<file path="src/rtl/ifu_fetch.sv">
// Instruction-fetch reader: takes one PC from the PC block, performs one
// instruction-memory read (req/gnt, then rvalid), and hands {pc, inst, fault}
// to the decoder. Handles redirect flushes, misaligned PCs, bus errors and
// response timeouts. Only one fetch is outstanding at a time.
module ifu_fetch #(
    parameter int unsigned TIMEOUT = 255
) (
    input  logic        clk,
    input  logic        rst,
    input  logic        pc_valid,
    output logic        pc_ready,
    input  logic [31:0] pc_addr,
    input  logic        flush,
    output logic        mem_req,
    output logic [31:0] mem_addr,
    input  logic        mem_gnt,
    input  logic        mem_rvalid,
    input  logic [31:0] mem_rdata,
    input  logic        mem_err,
    output logic        inst_valid,
    input  logic        inst_ready,
    output logic [31:0] inst_pc,
    output logic [31:0] inst,
    output logic [1:0]  inst_fault
);

    localparam int unsigned AW = 32;
    localparam int unsigned DW = 32;
    localparam int unsigned TW = $clog2(TIMEOUT + 1);
    localparam logic [TW-1:0] TMAX = TW'(TIMEOUT);

    localparam logic [1:0] F_NONE     = 2'd0;
    localparam logic [1:0] F_MISALIGN = 2'd1;
    localparam logic [1:0] F_BUSERR   = 2'd2;
    localparam logic [1:0] F_TIMEOUT  = 2'd3;

    typedef enum logic [2:0] {
        S_IDLE  = 3'd0,
        S_REQ   = 3'd1,
        S_WAIT  = 3'd2,
        S_DRAIN = 3'd3,
        S_HOLD  = 3'd4
    } state_e;

    state_e         state_q;
    logic           kill_q;
    logic           drop_q;
    logic [TW-1:0]  timer_q;
    logic [AW-1:0]  addr_q;
    logic           mem_req_q;
    logic [AW-1:0]  mem_addr_q;
    logic           inst_valid_q;
    logic [AW-1:0]  inst_pc_q;
    logic [DW-1:0]  inst_q;
    logic [1:0]     inst_fault_q;

    logic           pc_fire;
    logic           pc_misaligned;
    logic           rsp;
    logic           stray;
    logic           timer_hit;
    logic [TW-1:0]  timer_inc;

    // Handshake qualifiers and response classification
    assign pc_ready      = ~flush & ((state_q == S_IDLE) | ((state_q == S_HOLD) & inst_ready));
    assign pc_fire       = pc_valid & pc_ready;
    assign pc_misaligned = (pc_addr[1:0] != 2'b00);
    assign stray         = mem_rvalid & drop_q;
    assign rsp           = mem_rvalid & ~drop_q;
    assign timer_hit     = (timer_q == TMAX);
    assign timer_inc     = timer_hit ? timer_q : timer_q + TW'(1);

    assign mem_req    = mem_req_q;
    assign mem_addr   = mem_addr_q;
    assign inst_valid = inst_valid_q;
    assign inst_pc    = inst_pc_q;
    assign inst       = inst_q;
    assign inst_fault = inst_fault_q;

    // Fetch FSM: state, flags, timer and all registered outputs
    always_ff @(posedge clk) begin
        if (rst) begin
            state_q      <= S_IDLE;
            kill_q       <= 1'b0;
            drop_q       <= 1'b0;
            timer_q      <= '0;
            addr_q       <= '0;
            mem_req_q    <= 1'b0;
            mem_addr_q   <= '0;
            inst_valid_q <= 1'b0;
            inst_pc_q    <= '0;
            inst_q       <= '0;
            inst_fault_q <= F_NONE;
        end else begin
            // A response owed to an earlier timed-out fetch is swallowed wherever it lands
            if (stray) begin
                drop_q <= 1'b0;
            end

            case (state_q)
                S_IDLE, S_HOLD: begin
                    if ((state_q == S_HOLD) && (flush || inst_ready)) begin
                        inst_valid_q <= 1'b0;
                        state_q      <= S_IDLE;
                    end
                    if (pc_fire) begin
                        addr_q <= pc_addr;
                        kill_q <= 1'b0;
                        if (pc_misaligned) begin
                            state_q      <= S_HOLD;
                            inst_valid_q <= 1'b1;
                            inst_pc_q    <= pc_addr;
                            inst_q       <= '0;
                            inst_fault_q <= F_MISALIGN;
                        end else begin
                            state_q    <= S_REQ;
                            mem_req_q  <= 1'b1;
                            mem_addr_q <= {pc_addr[AW-1:2], 2'b00};
                        end
                    end
                end

                S_REQ: begin
                    // The request stays up even when flushed; kill marks the answer as unwanted
                    if (flush) begin
                        kill_q <= 1'b1;
                    end
                    if (mem_gnt) begin
                        mem_req_q <= 1'b0;
                        timer_q   <= '0;
                        state_q   <= S_WAIT;
                    end
                end

                S_WAIT: begin
                    timer_q <= timer_inc;
                    if (rsp) begin
                        kill_q <= 1'b0;
                        if (kill_q || flush) begin
                            state_q <= S_IDLE;
                        end else begin
                            state_q      <= S_HOLD;
                            inst_valid_q <= 1'b1;
                            inst_pc_q    <= addr_q;
                            inst_q       <= mem_err ? '0 : mem_rdata;
                            inst_fault_q <= mem_err ? F_BUSERR : F_NONE;
                        end
                    end else if (flush) begin
                        kill_q  <= 1'b0;
                        state_q <= S_DRAIN;
                    end else if (timer_hit) begin
                        // Response still owed by memory: absorb it when it finally shows up
                        kill_q <= 1'b0;
                        drop_q <= 1'b1;
                        if (kill_q) begin
                            state_q <= S_IDLE;
                        end else begin
                            state_q      <= S_HOLD;
                            inst_valid_q <= 1'b1;
                            inst_pc_q    <= addr_q;
                            inst_q       <= '0;
                            inst_fault_q <= F_TIMEOUT;
                        end
                    end
                end

                S_DRAIN: begin
                    timer_q <= timer_inc;
                    if (rsp) begin
                        state_q <= S_IDLE;
                    end else if (timer_hit) begin
                        drop_q  <= 1'b1;
                        state_q <= S_IDLE;
                    end
                end

                default: begin
                    state_q <= S_IDLE;
                end
            endcase
        end
    end

endmodule
</file>
<file path="config.mk">
export PLATFORM = asap7
export DESIGN_NAME = ifu_fetch
export DESIGN_NICKNAME = d
export VERILOG_FILES = /design/src/rtl/ifu_fetch.sv
export SDC_FILE = /design/constraint.sdc
export NUM_CORES = 1
export LEC_CHECK = 0
export BUFFER_PORTS_ARGS = -buffer_cell BUFx2_ASAP7_75t_R
export CORE_MARGIN = 1
export CORE_UTILIZATION = 55
export CORNER = BC
export DETAILED_ROUTE_END_ITERATION = 7
export PLACE_DENSITY = 0.91
export SLEW_MARGIN = 25
export SYNTH_ARGS = -nofsm -noshare
export SYNTH_HDL_FRONTEND = slang
export SYNTH_SLANG_ARGS = --single-unit
</file>
<file path="constraint.sdc">
# times in ps, capacitances in fF
create_clock -name clk -period 510 [get_ports clk]
set_clock_uncertainty 5 [all_clocks]
set_input_delay 76.5 -clock clk [delete_from_list [all_inputs] [get_ports clk]]
set_output_delay 76.5 -clock clk [all_outputs]
set_load 1 [all_outputs]
</file>
==> results by group, run 1 <==
Status
  • Outcome: finished clean

Synth
  • Post-Synthesis Cells: approximately 800
  • Yosys reg bits: 143
  • Top area cells in the synthesized netlist: DFFHQNx1 (42%), OA211x2 (8.1%), NAND2x1 (6.3%), NOR2x1 (6.3%), INVx1 (4.8%)
  • Cell variety after synth: 33
  • Async S/R FF share, synth: 0%
  • Post-Syn Area per Cell: 0.1250 sq um
  • Mapped Area: roughly 100 sq um
  • Most frequent cell after synthesis: DFFHQNx1
  • Synth warnings: 1
  • Most used DFF post-synth: DFFHQNx1
  • Yosys top cell area share: 42.06%
  • Register area share after synthesis: between 40 and 50%
  • Synth cell count leaders: DFFHQNx1 (143), INVx1 (108), NAND2x1 (71), NOR2x1 (71), OA211x2 (69)
  • Leading area contributor after synthesis: DFFHQNx1

Clock network
  • Clk slew on worst S/H paths: 12 ps
  • TritonCTS clock tree: done
  • Clock latency on the worst-skew pair: 62 ps
  • Setup Fix Bufs, Post-CTS: 0
  • Root Buffer: BUFx4
  • Clock sinks: 143
  • Num CTS Buffers: 17
  • Clock Tree Buf Depth: 2
  • CTS resizes: 0
  • Hold buffer count at cts: 0
  • H-tree Lvls: 4

Floorplan
  • DIE HEIGHT: about 15 microns
  • Row cnt: 49
  • Core area: 177.2 sq um
  • Die ar.: 238.0 sq um
  • Starting Density: 55.96%
  • Die width: 15.43 microns
  • IO Pins: 173

Critical path
  • Worst-path cell chain: OA211x2 -> AND4x1 -> OR2x2 -> BUFx3 -> AND5x1 -> AO21x2
  • Critical path required time: around 560 ps
  • CP endpoint kind: flip-flop
  • Slowest cell on crit path: DFFHQNx1
  • WP data arrival: 348 ps
  • Slowest cell delay on critical path: 63 ps
  • Setup crit start kind: flip-flop
  • Crit path depth: 6
  • WP buf/inv: 1
  • WS Path Type: flip-flop to flip-flop
  • Reg2Reg Depth: 6
  • Delay-heaviest family, CP: simple AND/OR/NAND/NOR gates
  • Max FO, Critical Path: 43

Timing
  • RSZ-0062 raised after global routing: false
  • Tmin final: 300.4 ps
  • Worst slew pin tran: 190.9 ps
  • Setup TNS: 0 ps
  • FMAX: around 3300 MHz
  • Fin crit share: slightly below 60%
  • Final setup violation count: 0
  • Max_slew headroom: 40.33%
  • Final Max Tran Viols: 0
  • Final Hold Viols: 0

Drt
  • DRT Pass-1 Iters: 4
  • Final routed DRC violation total: 0
  • Antenna-violating nets left: 0
  • Routed length per instance: 1.975 microns
  • Post-DR vias/cell: between 7 and 8
  • Vias: ~7400
  • Total wire length: 2.036 mm
  • 1st-iter DRT viols: between 200 and 250

Hold path
  • Worst Hold Path Cells: 1
  • Worst Hold Class: flip-flop to flip-flop

Placed design
  • Placed cells: 999
  • RD Place Congestion: about 0.55
  • PortBufs: 170
  • Final HPWL DP: approximately 1.3 mm

Final layout
  • Share of layout cells above drive strength 1: 39.44%
  • Final #Nets: ~990
  • Synth-to-Final Area Change: 16.60%
  • ANT cells: 0
  • Final Core Density: about two thirds
  • Post-Layout Cell Count: a little over 1000

Pwr
  • Power Dens Cells: 9238 nW/um^2
  • Worst vdd ir: about 3.1 mV
  • Leakage Power: around 0.074 uW

Global routing
  • GRT Util Overall: ~10%
  • GR Overflow Total: 0
  • Vias in the first global route: 6888
  • Largest net degree at the start of global routing: 68
  • First-pass GRT wire length: ~3.3 mm

Run
  • Max Cap Viol: 0
-- worst reg2reg max path, stage by stage (launching register included) --
cell and delay [ps]:
DFFHQNx1 63, OA211x2 38, AND4x1 30, OR2x2 43
BUFx3 46, AND5x1 55, AO21x2 13
-- registers in the layout, indices dropped and copies added (netlist names) --
signal	cells
mem_addr	30
state_q	3
addr_q	32
timer_q	8
inst_pc	32
inst_fault	2
drop_q	1
mem_req	1
inst_valid	1
inst	32
kill_q	1
-- metrics by stage --
stage	worst slack, ps	cell area, sq um	hold WS, ps	power (uW)
detailed placement	185.9	109.7	31.44	599.2
global placement	187.1	109.7	31.19	598.3
CTS	217.0	115.6	31.02	1070
finish	209.6	115.6	31.34	1068
global route	201.3	115.6	28.86	1090
floorplan	255.9	99.19	30.10	567.9
-- path summary, 6_finish.rpt --
kind / startpoint / to / slack, ps
max reg2reg: state_q[2]$_SDFFE_PP0P_ / inst[26]$_SDFFE_PP0P_ / 210
min: mem_req$_SDFFE_PP0P_ / mem_req$_SDFFE_PP0P_ / 31
min reg2reg: mem_req$_SDFFE_PP0P_ / mem_req$_SDFFE_PP0P_ / 31
max: state_q[2]$_SDFFE_PP0P_ / inst[26]$_SDFFE_PP0P_ / 210
-- kinds of logic after synthesis --
logic type | Yosys count | share of synthesized area (%)
AOI/OAI and AO/OA | 193 | 21.31
buffers and inverters | 180 | 10.51
DFF | 143 | 42.06
other | 1 | 0.04412
and+or+nand+nor | 276 | 26.07
-- report_power, final --
group,internal [uW],switching (uW)
Clock,298,182
Sequential,449,12.4
Combinational,58.4,67.5
Total,806,262
-- metal layers --
| layer | global-route usage [%] | up-vias | wire (microns) |
|---|---|---|---|
| M1 | - | 2927 | - |
| M2 | 23.17 | 3864 | 741 |
| M3 | 20.23 | 504 | 987 |
| M4 | 3.032 | 130 | 193 |
| M5 | 4.405 | 0 | 113 |
| M6 | 0 | 0 | 0 |
| M7 | 0 | - | 0 |
-- cell usage in the layout, fill, tap and decap left out, types with 8 or more instances in the layout --
master	instances
AO21x2	32
AND2x2	39
BUFx2	171
BUFx10	16
AOI21x1	35
NOR2x1	71
OA211x2	69
AND5x1	32
OR4x1	34
AO21x1	39
DFFHQNx1	143
INVx1	107
BUFx3	8
NAND2x1	71
-- area by class of cell --
class,count,area (sq um)
clock inverters,7,0.6998
clock buffers,25,5.249
well taps,98,2.858
multi-input cells,469,47.12
flip-flops and latches,143,41.70
repair buffers,178,13.09
tie cells,2,0.08748
fillers,905,61.57
inverters,109,4.797
No activity file was read; power rests on OpenSTA's default activity.
==> run 2: changes to the inputs <==
==> constraint.sdc (replaced) <==
# times in ps, capacitances in fF
create_clock -name clk -period 292 [get_ports clk]
set_clock_uncertainty 5 [all_clocks]
set_input_delay 43.8 -clock clk [delete_from_list [all_inputs] [get_ports clk]]
set_output_delay 43.8 -clock clk [all_outputs]
set_load 1 [all_outputs]
==> results by group, run 2 (synthesis gave the netlist of run 1 again) <==
Hold path
  • Hold EP: inst[9]$_SDFFE_PP0P_
  • Min-delay src: mem_rdata[9]
  • Worst Hold Path Cells: 3
  • Worst Hold Class: primary input to flip-flop

Timing
  • RSZ-0062 raised after global routing: false
  • WHS: 2.983 ps
  • Final Hold Viols: 0
  • Worst slew pin tran: 125.2 ps
  • Fin crit share: 89.04%
  • Final Max Tran Viols: 0
  • Tmin final: between 200 and 300 ps
  • Max_slew headroom: 60.86%
  • Setup TNS: 0 ps
  • FMAX: slightly below 4000 MHz
  • Final setup violation count: 0
  • Final Worst Setup Slack: roughly 32 ps

Clock network
  • CTS resizes: 0
  • TritonCTS clock tree: done
  • Num CTS Buffers: 17
  • Root Buffer: BUFx4
  • Clock latency on the worst-skew pair: about 61 ps
  • Setup Fix Bufs, Post-CTS: 0
  • Clk slew on worst S/H paths: 13 ps
  • Clock Tree Buf Depth: 2
  • H-tree Lvls: 4
  • Clock sinks: 143

Global routing
  • GRT Util Overall: 10.70%
  • First-pass GRT wire length: about 3.4 mm
  • Vias in the first global route: 7183
  • Largest net degree at the start of global routing: slightly below 70
  • GR Overflow Total: 0

Pwr
  • Net Sw Power: 479.4 uW
  • Cell-internal power: approximately 1400 uW
  • Clk pwr share: 43.6%
  • Power Dens Cells: 15390 nW/um^2
  • Comb power frac: between 10% and 20%
  • Leakage Power: between 0.07 and 0.08 uW
  • Reg power frac: 43.7%
  • Worst vdd ir: approximately 6 mV
  • Switching share of power: 26.00%

Floorplan
  • Starting Density: 55.96%
  • IO Pins: ~170
  • DIE HEIGHT: 15.43 microns
  • Row cnt: 49
  • Core area: about 180 sq um
  • Die ar.: 238.0 sq um
  • Die width: 15.43 microns

Placed design
  • PortBufs: between 150 and 200
  • Pre-CTS WS: 41.44 ps
  • RD Place Congestion: 0.5588
  • Final HPWL DP: 1.406 mm

Critical path
  • Reg2Reg Depth: 6
  • CP startpoint: state_q[2]$_SDFFE_PP0P_
  • Critical path required time: 339 ps
  • WS Path Type: flip-flop to flip-flop
  • Worst-path cell chain: OA211x2 -> AND4x1 -> OR2x2 -> BUFx3 -> AND5x1 -> AO21x2
  • WP buf/inv: 1
  • CP endpoint kind: flip-flop
  • Max FO, Critical Path: 35
  • Worst reg-to-reg setup slack: 32 ps
  • Delay-heaviest family, CP: simple AND/OR/NAND/NOR gates
  • Slowest cell delay on critical path: 61 ps
  • Worst r2r src: state_q[2]$_SDFFE_PP0P_
  • WP data arrival: about 310 ps
  • Setup crit start kind: flip-flop
  • Worst R2R End: inst[29]$_SDFFE_PP0P_
  • Slowest cell on crit path: DFFHQNx1

Drt
  • Vias: 7722
  • DRT Pass-1 Iters: 6
  • Final routed DRC violation total: 0
  • Total wire length: approximately 2.1 mm
  • Post-DR vias/cell: between 7 and 8
  • Antenna-violating nets left: 0
  • Routed length per instance: slightly below 2 microns
  • 1st-iter DRT viols: 298

Final layout
  • Most frequent cells in the layout: BUFx2 (207), DFFHQNx1 (143), INVx1 (107)
  • ANT cells: 0
  • Most common cell after layout, fill and taps aside: BUFx2
  • Final #Nets: a little over 1000
  • Fill count: slightly below 900
  • Synth-to-Final Area Change: 20.81%
  • Share of layout cells above drive strength 1: roughly 42%

Status
  • Outcome: finished clean

Run
  • Max Cap Viol: 0
==> run 2: cell types whose count changed in the layout (fill, tap and decap cells not counted), sizes merged <==
cell	delta
INV	+1
BUF	+40
CKINVDC	+3
==> run 2: worst reg2reg max path: stages, from the launching register on <==
cell and delay, ps:
DFFHQNx1 61, OA211x2 38, AND4x1 30, OR2x2 22, BUFx3 29, AND5x1 52
AO21x2 13
==> run 2: power by group through the flow <==
stage          clock network, uW  logic (uW)  registers (uW)
5_1_grt                      831         245             807
3_5_place_dp                   0         221             828
4_1_cts                      810         232             806
2_1_floorplan                  0         167             825
3_3_place_gp                   0         220             828
6_report                     804         234             806
==> run 2: stage by stage <==
stage,utilization (%),cells,total power (uW),instance area (sq um)
6_report,67.60,1075,1844,119.8
3_3_place_gp,62.58,1007,1048,110.9
4_1_cts,67.36,1069,1847,119.3
3_5_place_dp,62.58,1007,1050,110.9
5_1_grt,67.60,1075,1883,119.8
2_1_floorplan,-,794,991.8,99.19
==> run 2: worst max path at each step <==
stage                                     endpoint  slack (ps)  depth (start not counted)
final                        inst[29]$_SDFFE_PP0P_          32                          6
after global routing      inst_pc[17]$_SDFFE_PP0P_          29                          6
after CTS                 inst_pc[17]$_SDFFE_PP0P_          39                          6
after detailed placement      inst[3]$_SDFFE_PP0P_          41                          6
after global placement       inst[27]$_SDFFE_PP0P_          44                          6
after floorplan              inst[19]$_SDFFE_PP0P_          66                          6
==> run 2: repair_timing <==
action,in CTS,in global routing
endpoints found under the hold margin,55,6
endpoints found under the setup margin,0,0
hold buffers,30,6
==> run 2: cell type report <==
cell class              count  area [sq um]  share of cell area, %
inverters                 109         4.797                  4.005
clock inverters            11         1.720                  1.436
flip-flops and latches    143         41.70                  34.81
multi-input cells         469         47.12                  39.34
repair buffers            222         16.94                  14.14
clock buffers              21         4.549                  3.798
tie cells                   2       0.08748                0.07304
well taps                  98         2.858                  2.386
==> run 2: per-layer routing <==
metal	global-route usage (%)	wire, microns	part of all wire, %
M6	0	0	0
M5	4.287	112	5.3
M7	0	0	0
M4	2.837	198	9.4
M3	21.69	1049	50
M2	23.30	747	35
==> run 3: changes to the inputs <==
--- a/config.mk
+++ b/config.mk
@@ -6,8 +6,10 @@
 export NUM_CORES = 1
 export LEC_CHECK = 0
 export BUFFER_PORTS_ARGS = -buffer_cell BUFx2_ASAP7_75t_R
+export CELL_PAD_IN_SITES_DETAIL_PLACEMENT = 1
+export CELL_PAD_IN_SITES_GLOBAL_PLACEMENT = 1
 export CORE_MARGIN = 1
-export CORE_UTILIZATION = 55
+export CORE_UTILIZATION = 43
 export CORNER = BC
 export DETAILED_ROUTE_END_ITERATION = 7
 export PLACE_DENSITY = 0.91
==> results by group, run 3 (synthesis gave the netlist of run 1 again) <==
Status
  • Outcome: finished clean

Drt
  • Total wire length: 2.457 mm
  • 1st-iter DRT viols: 137
  • DRT Pass-1 Iters: 3
  • M3 wire length: 1.259 mm
  • Vias: 7690
  • DRT M2 WL: roughly 900 microns
  • Post-DR vias/cell: 6.947
  • Routed length per instance: 2.220 microns
  • DR WL M4: ~170 microns
  • Antenna-violating nets left: 0
  • Final routed DRC violation total: 0

Critical path
  • Worst-path cell chain: OA211x2 -> AND4x1 -> OR2x2 -> NAND2x2 -> AO21x2
  • WP data arrival: 306 ps
  • Setup crit start kind: flip-flop
  • Critical path required time: between 300 and 400 ps
  • CP endpoint kind: flip-flop
  • WS Path Type: flip-flop to flip-flop
  • Slowest cell on crit path: DFFHQNx1
  • Slowest cell delay on critical path: 54 ps
  • Max FO, Critical Path: 35

Timing
  • Setup TNS: 0 ps
  • Final Max Tran Viols: 0
  • Worst slew pin tran: roughly 180 ps
  • Final setup violation count: 0
  • Final Hold Viols: 0
  • RSZ-0062 raised after global routing: false
  • FMAX: a little under 4000 MHz
  • Fin crit share: between 80% and 90%
  • Max_slew headroom: a little over two fifths
  • Tmin final: 258.0 ps

Final layout
  • Share of layout cells above drive strength 1: 43.33%
  • Design area: between 100 and 150 sq um
  • Synth-to-Final Area Change: 22.15%
  • Fill count: between 1500 and 2000
  • Most frequent cells in the layout: BUFx2 (226), DFFHQNx1 (143), INVx1 (107)
  • ANT cells: 0
  • Most common cell after layout, fill and taps aside: BUFx2
  • Final #Nets: approximately 1100

Run
  • Max Cap Viol: 0

Pwr
  • Leakage Power: 0.07735 uW
  • Worst vdd ir: 5.068 mV
  • Power Dens Cells: 15400 nW/um^2
  • Total Power: 1865 uW

Clock network
  • Clock latency on the worst-skew pair: 62 ps
  • Root Buffer: BUFx4
  • Num CTS Buffers: 17
  • CTS resizes: 0
  • Clock sinks: 143
  • Clock Tree Buf Depth: 2
  • H-tree Lvls: 4
  • TritonCTS clock tree: done
  • Clk slew on worst S/H paths: 12 ps

Global routing
  • Vias in the first global route: 7563
  • Largest net degree at the start of global routing: 71
  • GRT Util Overall: 9.807%
  • First-pass GRT wire length: 3.780 mm
  • GR Overflow Total: 0

Placed design
  • PortBufs: 170
  • RD Place Congestion: 0.5266
  • Final HPWL DP: 1.568 mm
  • Placed cell area: 111.3 sq um

Floorplan
  • Core area: 224.5 sq um
  • IO Pins: 173
  • Row cnt: 55
  • Die ar.: between 200 and 300 sq um
  • Starting Density: 44.16%
  • Die width: 17.18 microns
  • DIE HEIGHT: 17.18 microns

Hold path
  • Worst Hold Class: primary input to flip-flop
==> run 3: layer usage <==
metal | vias up | part of all wire (%) | track usage, %
M7 | - | 0 | 0
M6 | 0 | 0 | 0
M5 | 0 | 5.3 | 3.541
M4 | 144 | 6.7 | 2.899
M3 | 417 | 51 | 20.69
M2 | 4074 | 37 | 20.56
M1 | 3055 | - | -
==> run 3: power by group <==
group	total, uW	switching (uW)	internal, uW
clock	816	323	493
combinational	244	128	116
sequential	805	20.6	784
==> run 3: cell type report <==
cell class	count	area [sq um]	share of cell area, %
clock buffer	24	4.928	4.069
clock inverter	8	0.9914	0.8187
inverter	109	4.797	3.961
multi-input combinational	469	47.12	38.91
sequential	143	41.70	34.43
tap	110	3.208	2.649
tie	2	0.08748	0.07224
timing repair buffer	242	18.27	15.09
==> run 3: stage by stage <==
| step | setup WS (ps) | hold WS (ps) | cells | utilization [%] |
|---|---|---|---|---|
| 2_1_floorplan | 66.38 | 30.10 | 794 | - |
| 3_3_place_gp | 37.92 | 31.18 | 1022 | 49.58 |
| 3_5_place_dp | 35.86 | 31.45 | 1022 | 49.58 |
| 4_1_cts | 38.58 | 0.3219 | 1086 | 53.25 |
| 5_1_grt | 26.54 | 0.03924 | 1107 | 53.94 |
| 6_report | 33.96 | 3.299 | 1107 | 53.94 |
==> run 3: critical path: cells and delay by family (launching register included) <==
kind,cells,cell delay (ps)
AOI/OAI and AO/OA,2,67
DFF,1,54
and+or+nand+nor,3,110
==> run 3: timing repair <==
| action | in CTS | in global routing |
|---|---|---|
| setup buffers | 0 | 0 |
| hold buffers | 32 | 21 |
| endpoints found under the hold margin | 57 | 21 |
==> run 3: path summary, 6_finish.rpt <==
check,startpoint,to,slack [ps],cells past startpoint
max reg2reg,state_q[0]$_SDFFE_PP0P_,inst[12]$_SDFFE_PP0P_,34,5
max,state_q[0]$_SDFFE_PP0P_,inst[12]$_SDFFE_PP0P_,34,5
min reg2reg,mem_req$_SDFFE_PP0P_,mem_req$_SDFFE_PP0P_,32,1
min,mem_rdata[9],inst[9]$_SDFFE_PP0P_,3,3
